--- config.mk ---
export PLATFORM = ihp-sg13g2
export DESIGN_NAME = ps2_key_decoder
export DESIGN_NICKNAME = d
export VERILOG_FILES = /design/src/rtl/ps2_pkg.sv /design/src/rtl/ps2_frame_rx.sv /design/src/rtl/ps2_key_decoder.sv
export SDC_FILE = /design/constraint.sdc
export NUM_CORES = 1
export LEC_CHECK = 0
export BUFFER_PORTS_ARGS = -buffer_cell sg13g2_buf_2
export CORE_MARGIN = 20
export CORE_UTILIZATION = 39
export CTS_CLUSTER_SIZE = 8
export DETAILED_ROUTE_END_ITERATION = 8
export PLACE_DENSITY_LB_ADDON = 0.15
export SLEW_MARGIN = 20
export SYNTH_ARGS = -nofsm -noshare
export SYNTH_HDL_FRONTEND = slang
export SYNTH_HIERARCHICAL = 1
export SYNTH_SLANG_ARGS = --single-unit
--- constraint.sdc ---
create_clock -name clk -period 2.3 [get_ports clk]
set_clock_uncertainty 0.05 [all_clocks]
set_input_delay 0.46 -clock clk [delete_from_list [all_inputs] [get_ports clk]]
set_output_delay 0.46 -clock clk [all_outputs]
set_load 0.02 [all_outputs]
--- src/rtl/ps2_pkg.sv ---
// Shared types and scan-code constants for the PS/2 keyboard decoder.
package ps2_pkg;

    typedef enum logic [1:0] {
        ST_IDLE   = 2'd0,
        ST_DATA   = 2'd1,
        ST_PARITY = 2'd2,
        ST_STOP   = 2'd3
    } frame_state_e;

    localparam logic [7:0] SC_BREAK = 8'hF0;
    localparam logic [7:0] SC_EXT   = 8'hE0;

    localparam logic [7:0] SC_W     = 8'h1D;
    localparam logic [7:0] SC_A     = 8'h1C;
    localparam logic [7:0] SC_S     = 8'h1B;
    localparam logic [7:0] SC_D     = 8'h23;
    localparam logic [7:0] SC_SPACE = 8'h29;

    localparam logic [7:0] SC_UP    = 8'h75;
    localparam logic [7:0] SC_LEFT  = 8'h6B;
    localparam logic [7:0] SC_DOWN  = 8'h72;
    localparam logic [7:0] SC_RIGHT = 8'h74;

    // Bit positions inside the held-key vector.
    localparam int KEY_W  = 0;
    localparam int KEY_A  = 1;
    localparam int KEY_S  = 2;
    localparam int KEY_D  = 3;
    localparam int KEY_ST = 4;

    // True when data plus parity bit carry an odd number of ones.
    function automatic logic parity_ok(input logic [7:0] data, input logic par);
        return ^{data, par};
    endfunction

endpackage

--- src/rtl/ps2_frame_rx.sv ---
// PS/2 frame receiver: input synchroniser, clock glitch filter, frame FSM and
// in-frame timeout. Produces registered byte/valid/error plus a same-cycle strobe.
module ps2_frame_rx
    import ps2_pkg::*;
#(
    parameter int SYNC_STAGES = 2,
    parameter int FILTER_LEN  = 8,
    parameter int TIMEOUT_CYC = 200_000
) (
    input  logic       clk,
    input  logic       rst,
    input  logic       ps2_clk,
    input  logic       ps2_data,
    output logic [7:0] scan_code,
    output logic       scan_valid,
    output logic       frame_err,
    output logic [7:0] byte_data,
    output logic       byte_done
);

    localparam int FW = $clog2(FILTER_LEN + 1);
    localparam int TW = $clog2(TIMEOUT_CYC + 1);
    localparam logic [FW-1:0] FILT_LAST = FW'(FILTER_LEN - 1);
    localparam logic [TW-1:0] TMO_LAST  = TW'(TIMEOUT_CYC - 1);

    logic [SYNC_STAGES-1:0] clk_sync_r;
    logic [SYNC_STAGES-1:0] data_sync_r;
    logic                   clk_s;
    logic                   data_s;
    logic                   filt_r;
    logic [FW-1:0]          filt_cnt_r;
    logic                   fall_s;
    logic [TW-1:0]          tmo_cnt_r;
    logic                   tmo_hit_s;

    frame_state_e state_r, state_n;
    logic [2:0]   bit_cnt_r, bit_cnt_n;
    logic [7:0]   shift_r, shift_n;
    logic         par_r, par_n;
    logic [7:0]   code_r, code_n;
    logic         valid_r, valid_n;
    logic         err_r, err_n;

    // Synchronise both pins; reset to the idle-high line level.
    always_ff @(posedge clk or posedge rst) begin
        if (rst) begin
            clk_sync_r  <= '1;
            data_sync_r <= '1;
        end else begin
            clk_sync_r  <= {clk_sync_r[SYNC_STAGES-2:0], ps2_clk};
            data_sync_r <= {data_sync_r[SYNC_STAGES-2:0], ps2_data};
        end
    end

    assign clk_s  = clk_sync_r[SYNC_STAGES-1];
    assign data_s = data_sync_r[SYNC_STAGES-1];

    // Filtered clock follows the synced clock only after FILTER_LEN stable cycles.
    always_ff @(posedge clk or posedge rst) begin
        if (rst) begin
            filt_r     <= 1'b1;
            filt_cnt_r <= '0;
        end else if (clk_s != filt_r) begin
            if (filt_cnt_r == FILT_LAST) begin
                filt_r     <= clk_s;
                filt_cnt_r <= '0;
            end else begin
                filt_cnt_r <= filt_cnt_r + FW'(1);
            end
        end else begin
            filt_cnt_r <= '0;
        end
    end

    // Edge is flagged in the cycle the filter commits to low, so data is sampled then.
    assign fall_s = filt_r & ~clk_s & (filt_cnt_r == FILT_LAST);

    // Idle-time counter, only running while a frame is in progress.
    always_ff @(posedge clk or posedge rst) begin
        if (rst) begin
            tmo_cnt_r <= '0;
        end else if (fall_s || (state_r == ST_IDLE)) begin
            tmo_cnt_r <= '0;
        end else if (tmo_cnt_r != TMO_LAST) begin
            tmo_cnt_r <= tmo_cnt_r + TW'(1);
        end else begin
            tmo_cnt_r <= tmo_cnt_r;
        end
    end

    assign tmo_hit_s = (state_r != ST_IDLE) && !fall_s && (tmo_cnt_r == TMO_LAST);

    // Frame FSM state and registered outputs.
    always_ff @(posedge clk or posedge rst) begin
        if (rst) begin
            state_r   <= ST_IDLE;
            bit_cnt_r <= 3'd0;
            shift_r   <= 8'h00;
            par_r     <= 1'b0;
            code_r    <= 8'h00;
            valid_r   <= 1'b0;
            err_r     <= 1'b0;
        end else begin
            state_r   <= state_n;
            bit_cnt_r <= bit_cnt_n;
            shift_r   <= shift_n;
            par_r     <= par_n;
            code_r    <= code_n;
            valid_r   <= valid_n;
            err_r     <= err_n;
        end
    end

    // Frame FSM next state: advances only on filtered falling edges or timeout.
    always_comb begin
        state_n   = state_r;
        bit_cnt_n = bit_cnt_r;
        shift_n   = shift_r;
        par_n     = par_r;
        code_n    = code_r;
        valid_n   = 1'b0;
        err_n     = 1'b0;
        if (tmo_hit_s) begin
            state_n   = ST_IDLE;
            bit_cnt_n = 3'd0;
            shift_n   = 8'h00;
            err_n     = 1'b1;
        end else if (fall_s) begin
            case (state_r)
                ST_IDLE: begin
                    if (!data_s) begin
                        state_n   = ST_DATA;
                        bit_cnt_n = 3'd0;
                        shift_n   = 8'h00;
                    end else begin
                        state_n = ST_IDLE;
                    end
                end
                ST_DATA: begin
                    shift_n = {data_s, shift_r[7:1]};
                    if (bit_cnt_r == 3'd7) begin
                        state_n = ST_PARITY;
                    end else begin
                        bit_cnt_n = bit_cnt_r + 3'd1;
                    end
                end
                ST_PARITY: begin
                    par_n   = data_s;
                    state_n = ST_STOP;
                end
                ST_STOP: begin
                    state_n = ST_IDLE;
                    if (data_s && parity_ok(shift_r, par_r)) begin
                        code_n  = shift_r;
                        valid_n = 1'b1;
                    end else begin
                        err_n = 1'b1;
                    end
                end
                default: begin
                    state_n = ST_IDLE;
                end
            endcase
        end else begin
            state_n = state_r;
        end
    end

    assign scan_code  = code_r;
    assign scan_valid = valid_r;
    assign frame_err  = err_r;
    assign byte_data  = shift_r;
    assign byte_done  = valid_n;

endmodule

--- src/rtl/ps2_key_decoder.sv ---
// PS/2 keyboard to held-key levels for the tank game (W/A/S/D/space).
// Optional PS2_ARROW_KEYS_EN maps E0-prefixed arrow keys onto the same outputs.
module ps2_key_decoder
    import ps2_pkg::*;
#(
    parameter int SYNC_STAGES = 2,
    parameter int FILTER_LEN  = 8,
    parameter int TIMEOUT_CYC = 200_000
) (
    input  logic       clk,
    input  logic       rst,
    input  logic       ps2_clk,
    input  logic       ps2_data,
    output logic [7:0] scan_code,
    output logic       scan_valid,
    output logic       frame_err,
    output logic       key_w,
    output logic       key_a,
    output logic       key_s,
    output logic       key_d,
    output logic       key_st
);

    logic [7:0] byte_data_s;
    logic       byte_done_s;
    logic       brk_r, brk_n;
    logic       ext_r, ext_n;
    logic [4:0] keys_r, keys_n;

    ps2_frame_rx #(
        .SYNC_STAGES (SYNC_STAGES),
        .FILTER_LEN  (FILTER_LEN),
        .TIMEOUT_CYC (TIMEOUT_CYC)
    ) u_rx (
        .clk        (clk),
        .rst        (rst),
        .ps2_clk    (ps2_clk),
        .ps2_data   (ps2_data),
        .scan_code  (scan_code),
        .scan_valid (scan_valid),
        .frame_err  (frame_err),
        .byte_data  (byte_data_s),
        .byte_done  (byte_done_s)
    );

    // Prefix flags and held key levels; updated on the same edge that raises scan_valid.
    always_ff @(posedge clk or posedge rst) begin
        if (rst) begin
            brk_r  <= 1'b0;
            ext_r  <= 1'b0;
            keys_r <= 5'b00000;
        end else begin
            brk_r  <= brk_n;
            ext_r  <= ext_n;
            keys_r <= keys_n;
        end
    end

    // Scan-code decode: prefixes set flags, any other byte applies make/break then clears them.
    always_comb begin
        brk_n  = brk_r;
        ext_n  = ext_r;
        keys_n = keys_r;
        if (byte_done_s) begin
            if (byte_data_s == SC_BREAK) begin
                brk_n = 1'b1;
            end else if (byte_data_s == SC_EXT) begin
                ext_n = 1'b1;
            end else begin
                if (!ext_r) begin
                    case (byte_data_s)
                        SC_W:     keys_n[KEY_W]  = ~brk_r;
                        SC_A:     keys_n[KEY_A]  = ~brk_r;
                        SC_S:     keys_n[KEY_S]  = ~brk_r;
                        SC_D:     keys_n[KEY_D]  = ~brk_r;
                        SC_SPACE: keys_n[KEY_ST] = ~brk_r;
                        default:  keys_n = keys_r;
                    endcase
                end else begin
`ifdef PS2_ARROW_KEYS_EN
                    case (byte_data_s)
                        SC_UP:    keys_n[KEY_W] = ~brk_r;
                        SC_LEFT:  keys_n[KEY_A] = ~brk_r;
                        SC_DOWN:  keys_n[KEY_S] = ~brk_r;
                        SC_RIGHT: keys_n[KEY_D] = ~brk_r;
                        default:  keys_n = keys_r;
                    endcase
`else
                    keys_n = keys_r;
`endif
                end
                brk_n = 1'b0;
                ext_n = 1'b0;
            end
        end else begin
            keys_n = keys_r;
        end
    end

    assign key_w  = keys_r[KEY_W];
    assign key_a  = keys_r[KEY_A];
    assign key_s  = keys_r[KEY_S];
    assign key_d  = keys_r[KEY_D];
    assign key_st = keys_r[KEY_ST];

endmodule

* Word level (Yosys, flattened, before mapping)
Index checks and enable logic that the tools add are counted.
** Storage, ports and cells
- Register bits after elaboration :: 58
- Word-level logic and storage cells :: 102
- Output and inout bits :: 15
** Cells by class
- Eq/ne operators :: 19
- Reductions and logical operators :: 24
- Bitwise logic cells :: 8
- Multiplexer cells :: 29
- Add/subtract/negate cells :: 3
** Operators by type and width (count)
- 2-to-1 mux 18 bit :: 2
- AND reduction 5 bit :: 5
- == test 8 x 5 -> 1 bit (second input constant) :: 3
- 2-to-1 mux 8 bit :: 3
- adder 18 x 1 -> 18 bit (second input constant) :: 1
- == test 18 bit (second input constant) :: 1
- != test 18 bit (second input constant) :: 1
- == test 8 x 6 -> 1 bit (second input constant) :: 2
- == test 8 bit (second input constant) :: 2
- case mux 8 bit (2 select lines) :: 1
- 2-to-1 mux 1 bit :: 12
- 2-to-1 mux 3 bit :: 4
- parity 9 bit :: 1
- 2-to-1 mux 4 bit :: 2
- case mux 2 bit (4 select lines) :: 1
- AND reduction 2 bit :: 4
- AND reduction 4 bit :: 2
- 2-to-1 mux 2 bit :: 3
- NOT 1 bit :: 6
- case mux 3 bit (2 select lines) :: 1
- AND reduction 3 bit :: 2
- nonzero test 2 bit :: 3
- adder 4 x 1 -> 4 bit (second input constant) :: 1
- == test 2 bit (second input constant) :: 2
- 15 further kinds :: 18

* Depth between registers and ports, before layout
Gate-level depths: netlist of the first run.
- Word-level depth :: 8
- Gate-level depth with buffers :: 10
- Depth with buffers taken out :: 9

* Modules after synthesis
Netlist of the first run, hierarchy kept.
** Modules (own cells, without submodules)
- ps2_frame_rx :: instances 1, area an instance 4249.3 um^2, cells each 223
- ps2_key_decoder :: instances 1, area an instance 687.7 um^2, cells each 40

* Least setup slack after synthesis of the first run
OpenSTA, ideal clock, no wires.
- Kind :: reg-to-reg
- Start :: register u_rx.shift_r[5] (netlist: u_rx/byte_data[5])
- End :: register keys_r[0]
- Buffers on the path :: 1
- Arrival :: 1.420 ns
- Period minus slack after synthesis :: 1.589 ns
- Path slack :: 0.711 ns
- Library setup time :: 0.119 ns
- Cell stages (with the launch flop) :: 11
- Cells stage by stage :: dfrbpq_1 xnor2_1 xnor2_1 xnor2_1 xnor2_1 nor3_1 buf_4 nand2_1 nor3_1 nand4_1 mux2_1
** On the way
- Cells in the longest elaborated chain, start to end :: 7
** Ends and longest elaborated chain
- from (decl) :: line ps2_frame_rx.sv:38 : logic [7:0] shift_r, shift_n;
- from (signal assigned) :: line ps2_frame_rx.sv:106 : shift_r <= shift_n;
- parity 9 bit :: line ps2_pkg.sv:34 : return ^{data, par};
- logical AND 1 bit :: line ps2_frame_rx.sv:153 : if (data_s && parity_ok(shift_r, par_r)) begin
- 2-to-1 mux 1 bit :: line ps2_frame_rx.sv:153
- 2-to-1 mux 1 bit :: line ps2_frame_rx.sv:129 : case (state_r)
- 2-to-1 mux 1 bit :: line ps2_frame_rx.sv:128 : end else if (fall_s) begin
- 2-to-1 mux 1 bit :: line ps2_frame_rx.sv:123 : if (tmo_hit_s) begin
- via byte_done_s :: line ps2_key_decoder.sv:25 : logic byte_done_s;
- AND reduction 5 bit (no line)
- to (signal assigned) :: line ps2_key_decoder.sv:55 : keys_r <= keys_n;
- to (decl) :: line ps2_key_decoder.sv:28 : logic [4:0] keys_r, keys_n;
The timed path passes the listed nets, and every way through them passes these cells.
A chain may end at the register's enable or synchronous reset.

* Worst setup path in the final report of the first run
- Start :: register u_rx.shift_r[5] (netlist: u_rx/byte_data[5])
- End :: register keys_r[2]
The elaborated chain is that of the path after synthesis.

==> results of run 1 <==
[per-layer routing]
metal	share of wire (%)	global-route usage (%)
Metal4	1.0	0
Metal3	46	7.65
Metal2	53	11.3
Metal5	0	0
[per-stage QoR]
| step | total power, mW | instance area [um^2] |
|---|---|---|
| after floorplan | 1.51 | 4940 |
| after global placement | 1.53 | 5150 |
| after detailed placement | 1.53 | 5150 |
| after CTS | 2.36 | 5570 |
| after global routing | 2.42 | 5570 |
| final | 2.34 | 5570 |
[placed cells by master (no fill, tap or decap), types with 6 or more instances in the layout]
| master | synthesis | routed |
|---|---|---|
| a21oi_1 | 9 | 9 |
| buf_1 | 1 | 13 |
| buf_2 | 2 | 19 |
| buf_8 | 0 | 16 |
| dfrbpq_1 | 58 | 58 |
| inv_1 | 27 | 33 |
| mux2_1 | 16 | 16 |
| nand2_1 | 21 | 21 |
| nand3_1 | 6 | 6 |
| nand4_1 | 10 | 10 |
| nor2_1 | 23 | 23 |
| nor3_1 | 8 | 8 |
| o21ai_1 | 16 | 16 |
| xnor2_1 | 14 | 14 |
| xor2_1 | 11 | 11 |
[path summary, 6_finish.rpt]
path / from / endpoint / slack (ns) / depth (start not counted)
hold reg to reg: u_rx/clk_sync_r[0]$_DFF_PP1_ / u_rx/clk_sync_r[1]$_DFF_PP1_ / 0.15 / 0
max in group asynchronous: rst / u_rx/state_r[0]$_DFFE_PP0P_ / 1.25 / 4
min in group asynchronous: rst / keys_r[1]$_DFFE_PP0P_ / 0.44 / 2
hold / removal: u_rx/clk_sync_r[0]$_DFF_PP1_ / u_rx/clk_sync_r[1]$_DFF_PP1_ / 0.15 / 0
setup / recovery: u_rx/byte_data[5]$_DFFE_PP0P_ / keys_r[2]$_DFFE_PP0P_ / 0.54 / 9
setup reg to reg: u_rx/byte_data[5]$_DFFE_PP0P_ / keys_r[2]$_DFFE_PP0P_ / 0.54 / 9
[power by group through the flow]
| stage | Clock (mW) | Combinational (mW) | Sequential (mW) |
|---|---|---|---|
| after floorplan | 0 | 0.0647 | 1.44 |
| after global placement | 0 | 0.0861 | 1.45 |
| after detailed placement | 0 | 0.0827 | 1.45 |
| after CTS | 0.843 | 0.0859 | 1.43 |
| after global routing | 0.886 | 0.0960 | 1.44 |
| final | 0.820 | 0.0841 | 1.43 |
[logic make-up (layout without fill, tap and decap cells)]
logic type | after synthesis | after routing
buf+inv | 32 | 82
simple gates | 104 | 104
flops | 58 | 58
mux | 16 | 16
xor+xnor | 25 | 25
compound gates | 28 | 28
[area by class of cell]
| type | instances | area [um^2] | area share [%] |
|---|---|---|---|
| Clock buffer | 17 | 392 | 7.03 |
| Clock inverter | 6 | 32.7 | 0.586 |
| Inverter | 27 | 147 | 2.64 |
| Multi-Input combinational cell | 173 | 1890 | 34.0 |
| Sequential cell | 58 | 2840 | 51.0 |
| Timing Repair Buffer | 32 | 267 | 4.79 |
[state kept, by name, indices dropped and copies added (netlist names)]
register          flops
u_rx/data_sync_r      2
brk_r                 1
u_rx/tmo_cnt_r       18
u_rx/clk_sync_r       2
keys_r                5
u_rx/scan_valid       1
u_rx/frame_err        1
u_rx/byte_data        8
u_rx/scan_code        8
u_rx/bit_cnt_r        3
u_rx/par_r            1
u_rx/filt_cnt_r       4
ext_r                 1
u_rx/state_r          2
u_rx/filt_r           1
==> impl_results.md, run 1 <==
- TritonCTS buffer count: 17
- Crit-path cells: xnor2_1 > xnor2_1 > xnor2_1 > xnor2_1 > nor3_1 > buf_1 > buf_1 > nand4_1 > mux2_1
- Core box area: 12300 um^2
- Post-CTS setup buffers: 0
- Synth Warn #: 4
- Final-layout fill cell count: 725
- Worst hold path type: reg2reg
- P_sw: 363 uW
- Total Wirelength: 7.30 mm
- # rows: 29
- Status: complete, but fails checks
- Total GRT Usage: 4.63%
- Crit path required time: 2.46 ns
- Comb pwr share: 3.6%
- CTS tree: done
- Number of max-cap violations: 0
- Synth cell count leaders: 58 x dfrbpq_1, 27 x inv_1, 23 x nor2_1
- Number of global-route vias before repair: 2006
- Multiplexer share of the synthesized area: 5.88%
- CP max-delay cell: dfrbpq_1
- Crit path kind: reg2reg
- Sequential Power Share: 61.3%
- Violated checks: fanout limit
- Wire length on Metal3: 3.38 mm
- Post-synthesis xor/xnor area fraction: 7.35%
- Vias/cell: 6.06
- Non-filler cells, final: 313
- Routed length per placed instance: 23.3 um
- # IOs: 19
- Crit path buffers/inverters: 2
- Layout area overhead: 12.9%
- Clock Root Buffer: buf_4
- ANT nets after route: 0
- Top cell type's share of synthesized area: 57.6%
- Synth cell types: 29
- Final setup fails: 0
- Max-fanout violation count: 1
- Sequential area share after synthesis: 57.6%
- Critical Path Most Common Cell: xnor2_1
- IO Port Bufs: 18
- # diodes: 0
- Net Count, Synth: 267
- Crit path DAT: 1.93 ns
- Pint: 1.98 mW
- Cells after Synth: 263
- Worst Hold Margin: 0.146 ns
- Metal2 Wirelength: 3.85 mm
- Sw Ratio: 15.5%
- Share of cells above drive strength 1: 16.0%
- Worst-Skew Late Latency: 0.33 ns
- Slew @ Worst Pin: 0.321 ns
- First DRT Iteration DRCs: 77
- CTS Buffer Depth: 2
- Cell area after synthesis: 4940 um^2
- Vias: 1897
- Minimum clock period: 1.76 ns
- Worst Path Max Fanout: 8
- Metal4 wire len: 76 um
- CP Capture Type: register
- GP Congestion: 0.466
- # resized after CTS: 0
- Drc violations: 0
- DRT Pass-1 Iters: 4
- DIE WIDTH: 153 um
- Largest net degree at the start of global routing: 17
- Max rail drop VDD: 4270 uV
- TAP cells: 0
- Post-synth top area cell: dfrbpq_1
- Most common cell in the netlist: dfrbpq_1
- DP Wirelength: 5.31 mm
- Fmax: 0.567 GHz
- Clock group share of total power: 35.1%
- Slew headroom: 87.2%
- Die Span Y: 153 um
- CP max stage delay: 0.25 ns
- Power density over cell area: 420 nW/um^2
- Total global routing overflow: 0
- Pleak: 449 nW
- Syn Area/Cell: 18.8 um^2
- DP Worst Slack: 0.547 ns
- First-pass GRT wire length: 12.2 mm
- Post-route worst setup slack: 0.536 ns
- CTS HTree Levels: 4
- Largest family of logic cells by synthesized area: simple AND/OR/NAND/NOR gates
- Pins Over Slew Limit: 0
- Synth Register Bits: 58
- Setup TNS: 0 ns
- Initial Util: 40.1%
- Hold buffer count at CTS: 0
- Most common flop cell mapped by yosys: dfrbpq_1
- Startpoint type of the worst setup path: register
- Placed Instances: 290
- Final period utilization: 76.7%
- Final hold vios: 0
- Number of nets in the layout: 313
- Main area contributors after synthesis: dfrbpq_1 58%, mux2_1 5.9%, xnor2_1 4.1%
- CTS Sinks: 58
- Fraction of the mapped netlist area in compound gates: 5.48%
- Core Util, Final: 45.3%
- Fraction of the mapped netlist area in simple logic gates: 19.7%
- Initial antenna violation count: 0
- Delay-heaviest family, CP: XOR/XNOR gates
- Unrepaired setup endpoints after global routing: false
- Die area: 23300 um^2
- Worst-path clk slew: 0.03 ns
No activity file was read; power rests on OpenSTA's default activity.
==> inputs of run 2 (changes only) <==
==> constraint.sdc (replaced) <==
create_clock -name clk -period 1.4 [get_ports clk]
set_clock_uncertainty 0.05 [all_clocks]
set_input_delay 0.28 -clock clk [delete_from_list [all_inputs] [get_ports clk]]
set_output_delay 0.28 -clock clk [all_outputs]
set_load 0.02 [all_outputs]
==> impl_results.md, run 2 (synthesis gave the netlist of run 1 again) <==
- Die area: 23300 um^2 (unchanged)
- Violated checks: fanout limit
- Crit path DAT: 1.56 ns (-0.37 ns)
- ANT nets after route: 0 (unchanged)
- CTS tree: done
- Power density over cell area: 668 nW/um^2 (+59%)
- TritonCTS buffer count: 17 (unchanged)
- P_sw: 633 uW (+74%)
- Pleak: 428 nW (-4.6%)
- Crit-path cells: xnor2_1 > xnor2_1 > xnor2_1 > xnor2_1 > nor3_2 > nand2_2 > nor3_2 > nand4_1 > mux2_1
- CTS HTree Levels: 4 (unchanged)
- Initial antenna violation count: 0 (unchanged)
- Pint: 3.33 mW (+69%)
- Die Span Y: 153 um (unchanged)
- Clock group share of total power: 36.3% (+1.2 points)
- GP Congestion: 0.481 (+3.1%)
- First DRT Iteration DRCs: 92 (+19%)
- Minimum clock period: 1.40 ns (-0.369 ns)
- Startpoint type of the worst setup path: register
- Vias: 2008 (+5.9%)
- Max reg flops: 18 (unchanged)
- Number of global-route vias before repair: 2197 (+9.5%)
- # IOs: 19 (unchanged)
- DIE WIDTH: 153 um (unchanged)
- CTS Buffer Depth: 2 (unchanged)
- Slew @ Worst Pin: 0.249 ns (-0.0724 ns)
- # diodes: 0 (unchanged)
- Final hold vios: 0 (unchanged)
- Final period utilization: 99.7% (+23 points)
- Most frequent cells in the layout: 56 x dfrbpq_1, 42 x buf_1, 32 x inv_1
- Routed length per placed instance: 21.3 um (-8.7%)
- Drc violations: 0 (unchanged)
- Status: complete, but fails checks
- Crit path kind: reg2reg
- Non-filler cells, final: 351 (+12%)
- IO Port Bufs: 18 (unchanged)
- CP max-delay cell: dfrbpq_2
- Max rail drop VDD: 5020 uV (+18%)
- Fmax: 0.717 GHz (+26%)
- CP Capture Type: register
- Comb pwr share: 4.6% (+1.0 points)
- Initial Util: 40.1% (unchanged)
- Core box area: 12300 um^2 (unchanged)
- Most flops, register: u_rx/tmo_cnt_r
- DRT Pass-1 Iters: 3 (-1)
- Clock Root Buffer: buf_4
- Worst Hold Margin: 0.144 ns (-0.00261 ns)
- Number of nets in the layout: 343 (+9.6%)
- Worst hold path type: reg2reg
- Layout area overhead: 20.2%
- Crit path buffers/inverters: 0 (-2)
- Vias/cell: 5.72 (-5.6%)
- CTS Sinks: 58 (unchanged)
- Worst-Skew Late Latency: 0.33 ns (about the same)
- Max-fanout violation count: 1 (unchanged)
- Most common cell after layout, fill and taps aside: dfrbpq_1
- Total global routing overflow: 0 (unchanged)
- Crit path required time: 1.56 ns (-0.90 ns)
- Share of cells above drive strength 1: 17.9% (+2.0 points)
- Unrepaired setup endpoints after global routing: true
- Delay-heaviest family, CP: simple AND/OR/NAND/NOR gates
- Slew headroom: 90.1% (+2.9 points)
- Total GRT Usage: 4.77% (+0.13 points)
- Pins Over Slew Limit: 0 (unchanged)
- Sequential Power Share: 59.0% (-2.3 points)
- Worst-path clk slew: 0.03 ns (about the same)
- Worst Path Max Fanout: 3 (-5)
- DP Wirelength: 5.31 mm (+0.11%)
- Sw Ratio: 16.0% (+0.44 points)
- Final setup fails: 0 (unchanged)
- Total Wirelength: 7.47 mm (+2.4%)
- Largest net degree at the start of global routing: 17 (unchanged)
- CP max stage delay: 0.18 ns (-0.07 ns)
- Critical Path Most Common Cell: xnor2_1
- Placed Instances: 317 (+9.3%)
- Number of max-cap violations: 0 (unchanged)
- # rows: 29 (unchanged)
- TAP cells: 0 (unchanged)
- First-pass GRT wire length: 12.7 mm (+4.1%)
## run 2: metal layers
metal   wire length, um  vias to the layer above  GRT usage, %
Metal5                0                        -             0
Metal4               33                        0             0
Metal3             3490                       10          7.88
Metal2             3950                      903          11.6
Metal1                -                     1095             -
## run 2: layout make-up
cell class	count	area (um^2)
Sequential cell	58	2840
Clock buffer	25	450
Multi-Input combinational cell	173	1910
Inverter	27	149
Timing Repair Buffer	62	546
Clock inverter	6	32.7
Fill cell	722	6380
## run 2: timing repair
action,CTS,global route
pin swaps,0,2
setup endpoints to repair,12,16
gates resized for setup,2,2
endpoints found under the hold margin,2,0
setup buffers,0,1
hold buffers,2,0
cloned,0,0
## run 2: path summary, 6_finish.rpt
path	startpoint	cells after the start	end	slack [ns]
min	u_rx/clk_sync_r[0]$_DFF_PP1_	0	u_rx/clk_sync_r[1]$_DFF_PP1_	0.14
min reg2reg	u_rx/clk_sync_r[0]$_DFF_PP1_	0	u_rx/clk_sync_r[1]$_DFF_PP1_	0.14
max reg2reg	u_rx/byte_data[5]$_DFFE_PP0P_	9	keys_r[4]$_DFFE_PP0P_	0.004
max in group asynchronous	rst	4	u_rx/filt_cnt_r[2]$_DFF_PP0_	0.74
max	u_rx/byte_data[5]$_DFFE_PP0P_	9	keys_r[4]$_DFFE_PP0P_	0.004
min in group asynchronous	rst	2	u_rx/tmo_cnt_r[1]$_DFFE_PP0P_	0.19
## run 2: power by group through the flow
stage          Combinational (mW)  Sequential [mW]  Clock [mW]
2_1_floorplan               0.106             2.37           0
3_3_place_gp                0.179             2.36           0
3_5_place_dp                0.180             2.36           0
4_1_cts                     0.187             2.34        1.48
5_1_grt                     0.213             2.34        1.56
6_report                    0.183             2.34        1.44
## run 2: per-stage QoR
step           util (%)  setup TNS [ns]  power [mW]  instance area [um^2]  setup slack [ns]
6_report           48.2               0        3.96                  5930           0.00436
5_1_grt            48.2          -0.345        4.12                  5930           -0.0746
4_1_cts            48.0               0        4.01                  5910           0.00998
3_5_place_dp       43.8          -0.624        2.54                  5390           -0.0903
3_3_place_gp       43.8          -0.315        2.54                  5390           -0.0544
2_1_floorplan         -          -0.229        2.48                  4950           -0.0854
==> inputs of run 3 (changes only) <==
--- a/config.mk
+++ b/config.mk
@@ -14,5 +14,4 @@
 export SLEW_MARGIN = 20
 export SYNTH_ARGS = -nofsm -noshare
 export SYNTH_HDL_FRONTEND = slang
-export SYNTH_HIERARCHICAL = 1
 export SYNTH_SLANG_ARGS = --single-unit
==> impl_results.md, run 3 <==
- Total Wirelength: 7.69 mm (+2.8%)
- Vias: 2031 (+1.1%)
- # IOs: 19 (unchanged)
- Max reg flops: 18 (unchanged)
- Total GRT Usage: 4.86% (+0.097 points)
- Sequential Power Share: 59.0% (about the same)
- Most flops, register: u_rx.tmo_cnt_r
- Number of global-route vias before repair: 2103 (-4.3%)
- Initial Util: 41.3% (+1.2 points)
- Worst Hold Margin: 0.145 ns (+0.00105 ns)
- Flop2flop setup slack: 0.05 ns (+0.04 ns)
- Drc violations: 0 (unchanged)
- Synth Warn #: 1 (-3)
- Die area: 23000 um^2 (-1.3%)
- DP Worst Slack: -0.0276 ns (+0.0627 ns)
- Top cell type's share of synthesized area: 58.6% (+1.1 points)
- Slew @ Worst Pin: 0.258 ns (+0.00950 ns)
- Startpoint type of the worst setup path: register
- GP Congestion: 0.492 (+2.3%)
- Number of max-cap violations: 0 (unchanged)
- CTS Buffer Depth: 2 (unchanged)
- Share of cells above drive strength 1: 18.7% (+0.71 points)
- DRT Pass-1 Iters: 4 (+1)
- IO Port Bufs: 18 (unchanged)
- Clock group share of total power: 36.4% (about the same)
- Cell area after synthesis: 4850 um^2 (-1.8%)
- Status: complete, but fails checks
- Die Span Y: 151 um (-0.67%)
- Pint: 3.35 mW (+0.55%)
- Max-fanout violation count: 1 (unchanged)
- Syn Area/Cell: 18.8 um^2 (+0.10%)
- Post-route worst setup slack: 0.0476 ns (+0.0432 ns)
- Metal2 Wirelength: 4.12 mm (+4.4%)
- Worst Path Max Fanout: 6 (+3)
- Final setup fails: 0 (unchanged)
- Cells after Synth: 258 (-1.9%)
- Pins Over Slew Limit: 0 (unchanged)
- Post-route total power: 3.98 mW (+0.41%)
- Setup TNS: 0 ns (unchanged)
- Net Count, Synth: 262 (-1.9%)
- Layout area overhead: 24.9%
- Synth cell count leaders: 58 x dfrbpq_1, 23 x nor2_1, 21 x inv_1, 21 x nand2_1
- Fmax: 0.739 GHz (+3.2%)
- ANT nets after route: 0 (unchanged)
- CTS Sinks: 58 (unchanged)
- Worst-Skew Late Latency: 0.33 ns (about the same)
- Largest net degree at the start of global routing: 17 (unchanged)
- Crit path required time: 1.56 ns (about the same)
- Power density over cell area: 657 nW/um^2 (-1.6%)
- Worst hold path type: reg2reg
- Sw Ratio: 15.8% (-0.11 points)
- P_sw: 631 uW (-0.30%)
- Clock Root Buffer: buf_4
- Placed Area: 5350 um^2 (-0.74%)
- CTS tree: done
- CP Capture Type: register
- Max rail drop VDD: 7990 uV (+59%)
- Most frequent cells in the layout: 53 x dfrbpq_1, 49 x buf_1, 27 x buf_2
- TritonCTS buffer count: 17 (unchanged)
- # diodes: 0 (unchanged)
- Most common cell in the netlist: dfrbpq_1
- DIE WIDTH: 151 um (-0.67%)
- CTS HTree Levels: 4 (unchanged)
- TAP cells: 0 (unchanged)
- Wire length on Metal3: 3.52 mm (+0.69%)
- Crit path kind: reg2reg
- Post-synth top area cell: dfrbpq_1
- Minimum clock period: 1.35 ns (-0.0432 ns)
- Final period utilization: 96.6% (-3.1 points)
- Main area contributors after synthesis: dfrbpq_1 59%, mux2_1 5.6%, xnor2_1 5.1%
- Total global routing overflow: 0 (unchanged)
- Initial antenna violation count: 0 (unchanged)
- # rows: 28 (-3.4%)
- First-pass GRT wire length: 12.6 mm (-0.68%)
- Unrepaired setup endpoints after global routing: true
- Core box area: 11700 um^2 (-4.7%)
- Sequential area share after synthesis: 58.6% (+1.1 points)
- DP Wirelength: 5.56 mm (+4.7%)
- Comb pwr share: 4.5% (about the same)
- Synth cell types: 30 (+3.4%)
- Most common flop cell mapped by yosys: dfrbpq_1
- Pleak: 387 nW (-9.7%)
- Synth Register Bits: 58 (unchanged)
- Violated checks: fanout limit
- Final hold vios: 0 (unchanged)
- Crit path DAT: 1.51 ns (-0.05 ns)
- First DRT Iteration DRCs: 117 (+27%)
- Worst-path clk slew: 0.03 ns (about the same)
- Slew headroom: 89.7% (-0.38 points)
- Finished Cell Area: 6060 um^2 (+2.0%)
- Routed length per placed instance: 21.4 um (+0.54%)
- Metal4 wire len: 49 um (+48%)
- Most common cell after layout, fill and taps aside: dfrbpq_1
- Vias/cell: 5.66 (-1.1%)
- Number of nets in the layout: 350 (+2.0%)
run 3: cell types whose count changed after synthesis, sizes merged, moves of 2 or more:
| cell | previous run | this run |
|---|---|---|
| xnor2 | 14 | 17 |
| nor2 | 26 | 23 |
| nand3 | 6 | 11 |
| inv | 27 | 21 |
| a221oi | 3 | 1 |
| and2 | 5 | 7 |
| xor2 | 11 | 7 |
| nor2b | 2 | 6 |
| nand4 | 10 | 7 |
| or2 | 5 | 1 |
| nor4 | 6 | 9 |
| and3 | 4 | 1 |
run 3: cells by family after synthesis:
group           share of synthesized area [%]
xor+xnor                                 7.19
flops                                    58.6
buf+inv                                  3.63
compound gates                           5.84
simple gates                             19.1
mux                                      5.61
run 3: worst max-delay path, stage by stage, from the launching register on:
cell	delay, ns
dfrbpq_2	0.18
and4_1	0.18
and2_1	0.12
nand4_1	0.10
buf_1	0.10
a221oi_1	0.16
buf_2	0.15
o21ai_1	0.07
mux2_1	0.13
run 3: cell type report:
| type | instances | area [um^2] |
|---|---|---|
| fillers | 670 | 5680 |
| flip-flops and latches | 58 | 2850 |
| multi-input cells | 173 | 1910 |
| repair buffers | 75 | 691 |
| clock buffers | 26 | 457 |
| inverters | 21 | 116 |
| clock inverters | 6 | 32.7 |
run 3: final timing paths:
check,from,to,cells past startpoint
max,u_rx.tmo_cnt_r[3]$_DFFE_PP0P_,u_rx.bit_cnt_r[0]$_DFFE_PP0P_,8
min,u_rx.data_sync_r[0]$_DFF_PP1_,u_rx.data_sync_r[1]$_DFF_PP1_,0
max reg2reg,u_rx.tmo_cnt_r[3]$_DFFE_PP0P_,u_rx.bit_cnt_r[0]$_DFFE_PP0P_,8
min reg2reg,u_rx.data_sync_r[0]$_DFF_PP1_,u_rx.data_sync_r[1]$_DFF_PP1_,0
max in group asynchronous,rst,u_rx.tmo_cnt_r[7]$_DFFE_PP0P_,4
min in group asynchronous,rst,u_rx.tmo_cnt_r[11]$_DFFE_PP0P_,2
run 3: routing by layer:
layer	part of all wire [%]	track usage, %
Metal2	54	11.7
Metal4	0.64	0
Metal5	0	0
Metal3	46	8.16
run 3: repair_timing:
item / in CTS / in global routing
setup endpoints to repair: 5 / 28
pin swaps: 0 / 14
endpoints found under the hold margin: 2 / 0
setup buffers: 0 / 10
gates resized for setup: 1 / 14
hold buffers: 2 / 0
run 3: power by group through the flow:
stage | Sequential, mW | Clock, mW | Combinational [mW]
floorplan | 2.37 | 0 | 0.102
global placement | 2.37 | 0 | 0.163
detailed placement | 2.37 | 0 | 0.164
CTS | 2.35 | 1.48 | 0.170
global route | 2.35 | 1.57 | 0.201
finish | 2.35 | 1.45 | 0.180
run 3: per-stage QoR:
| stage | instances | util [%] |
|---|---|---|
| after floorplan | 258 | - |
| after global placement | 315 | 45.6 |
| after detailed placement | 315 | 45.6 |
| after CTS | 349 | 50.1 |
| after global routing | 359 | 51.6 |
| final | 359 | 51.6 |
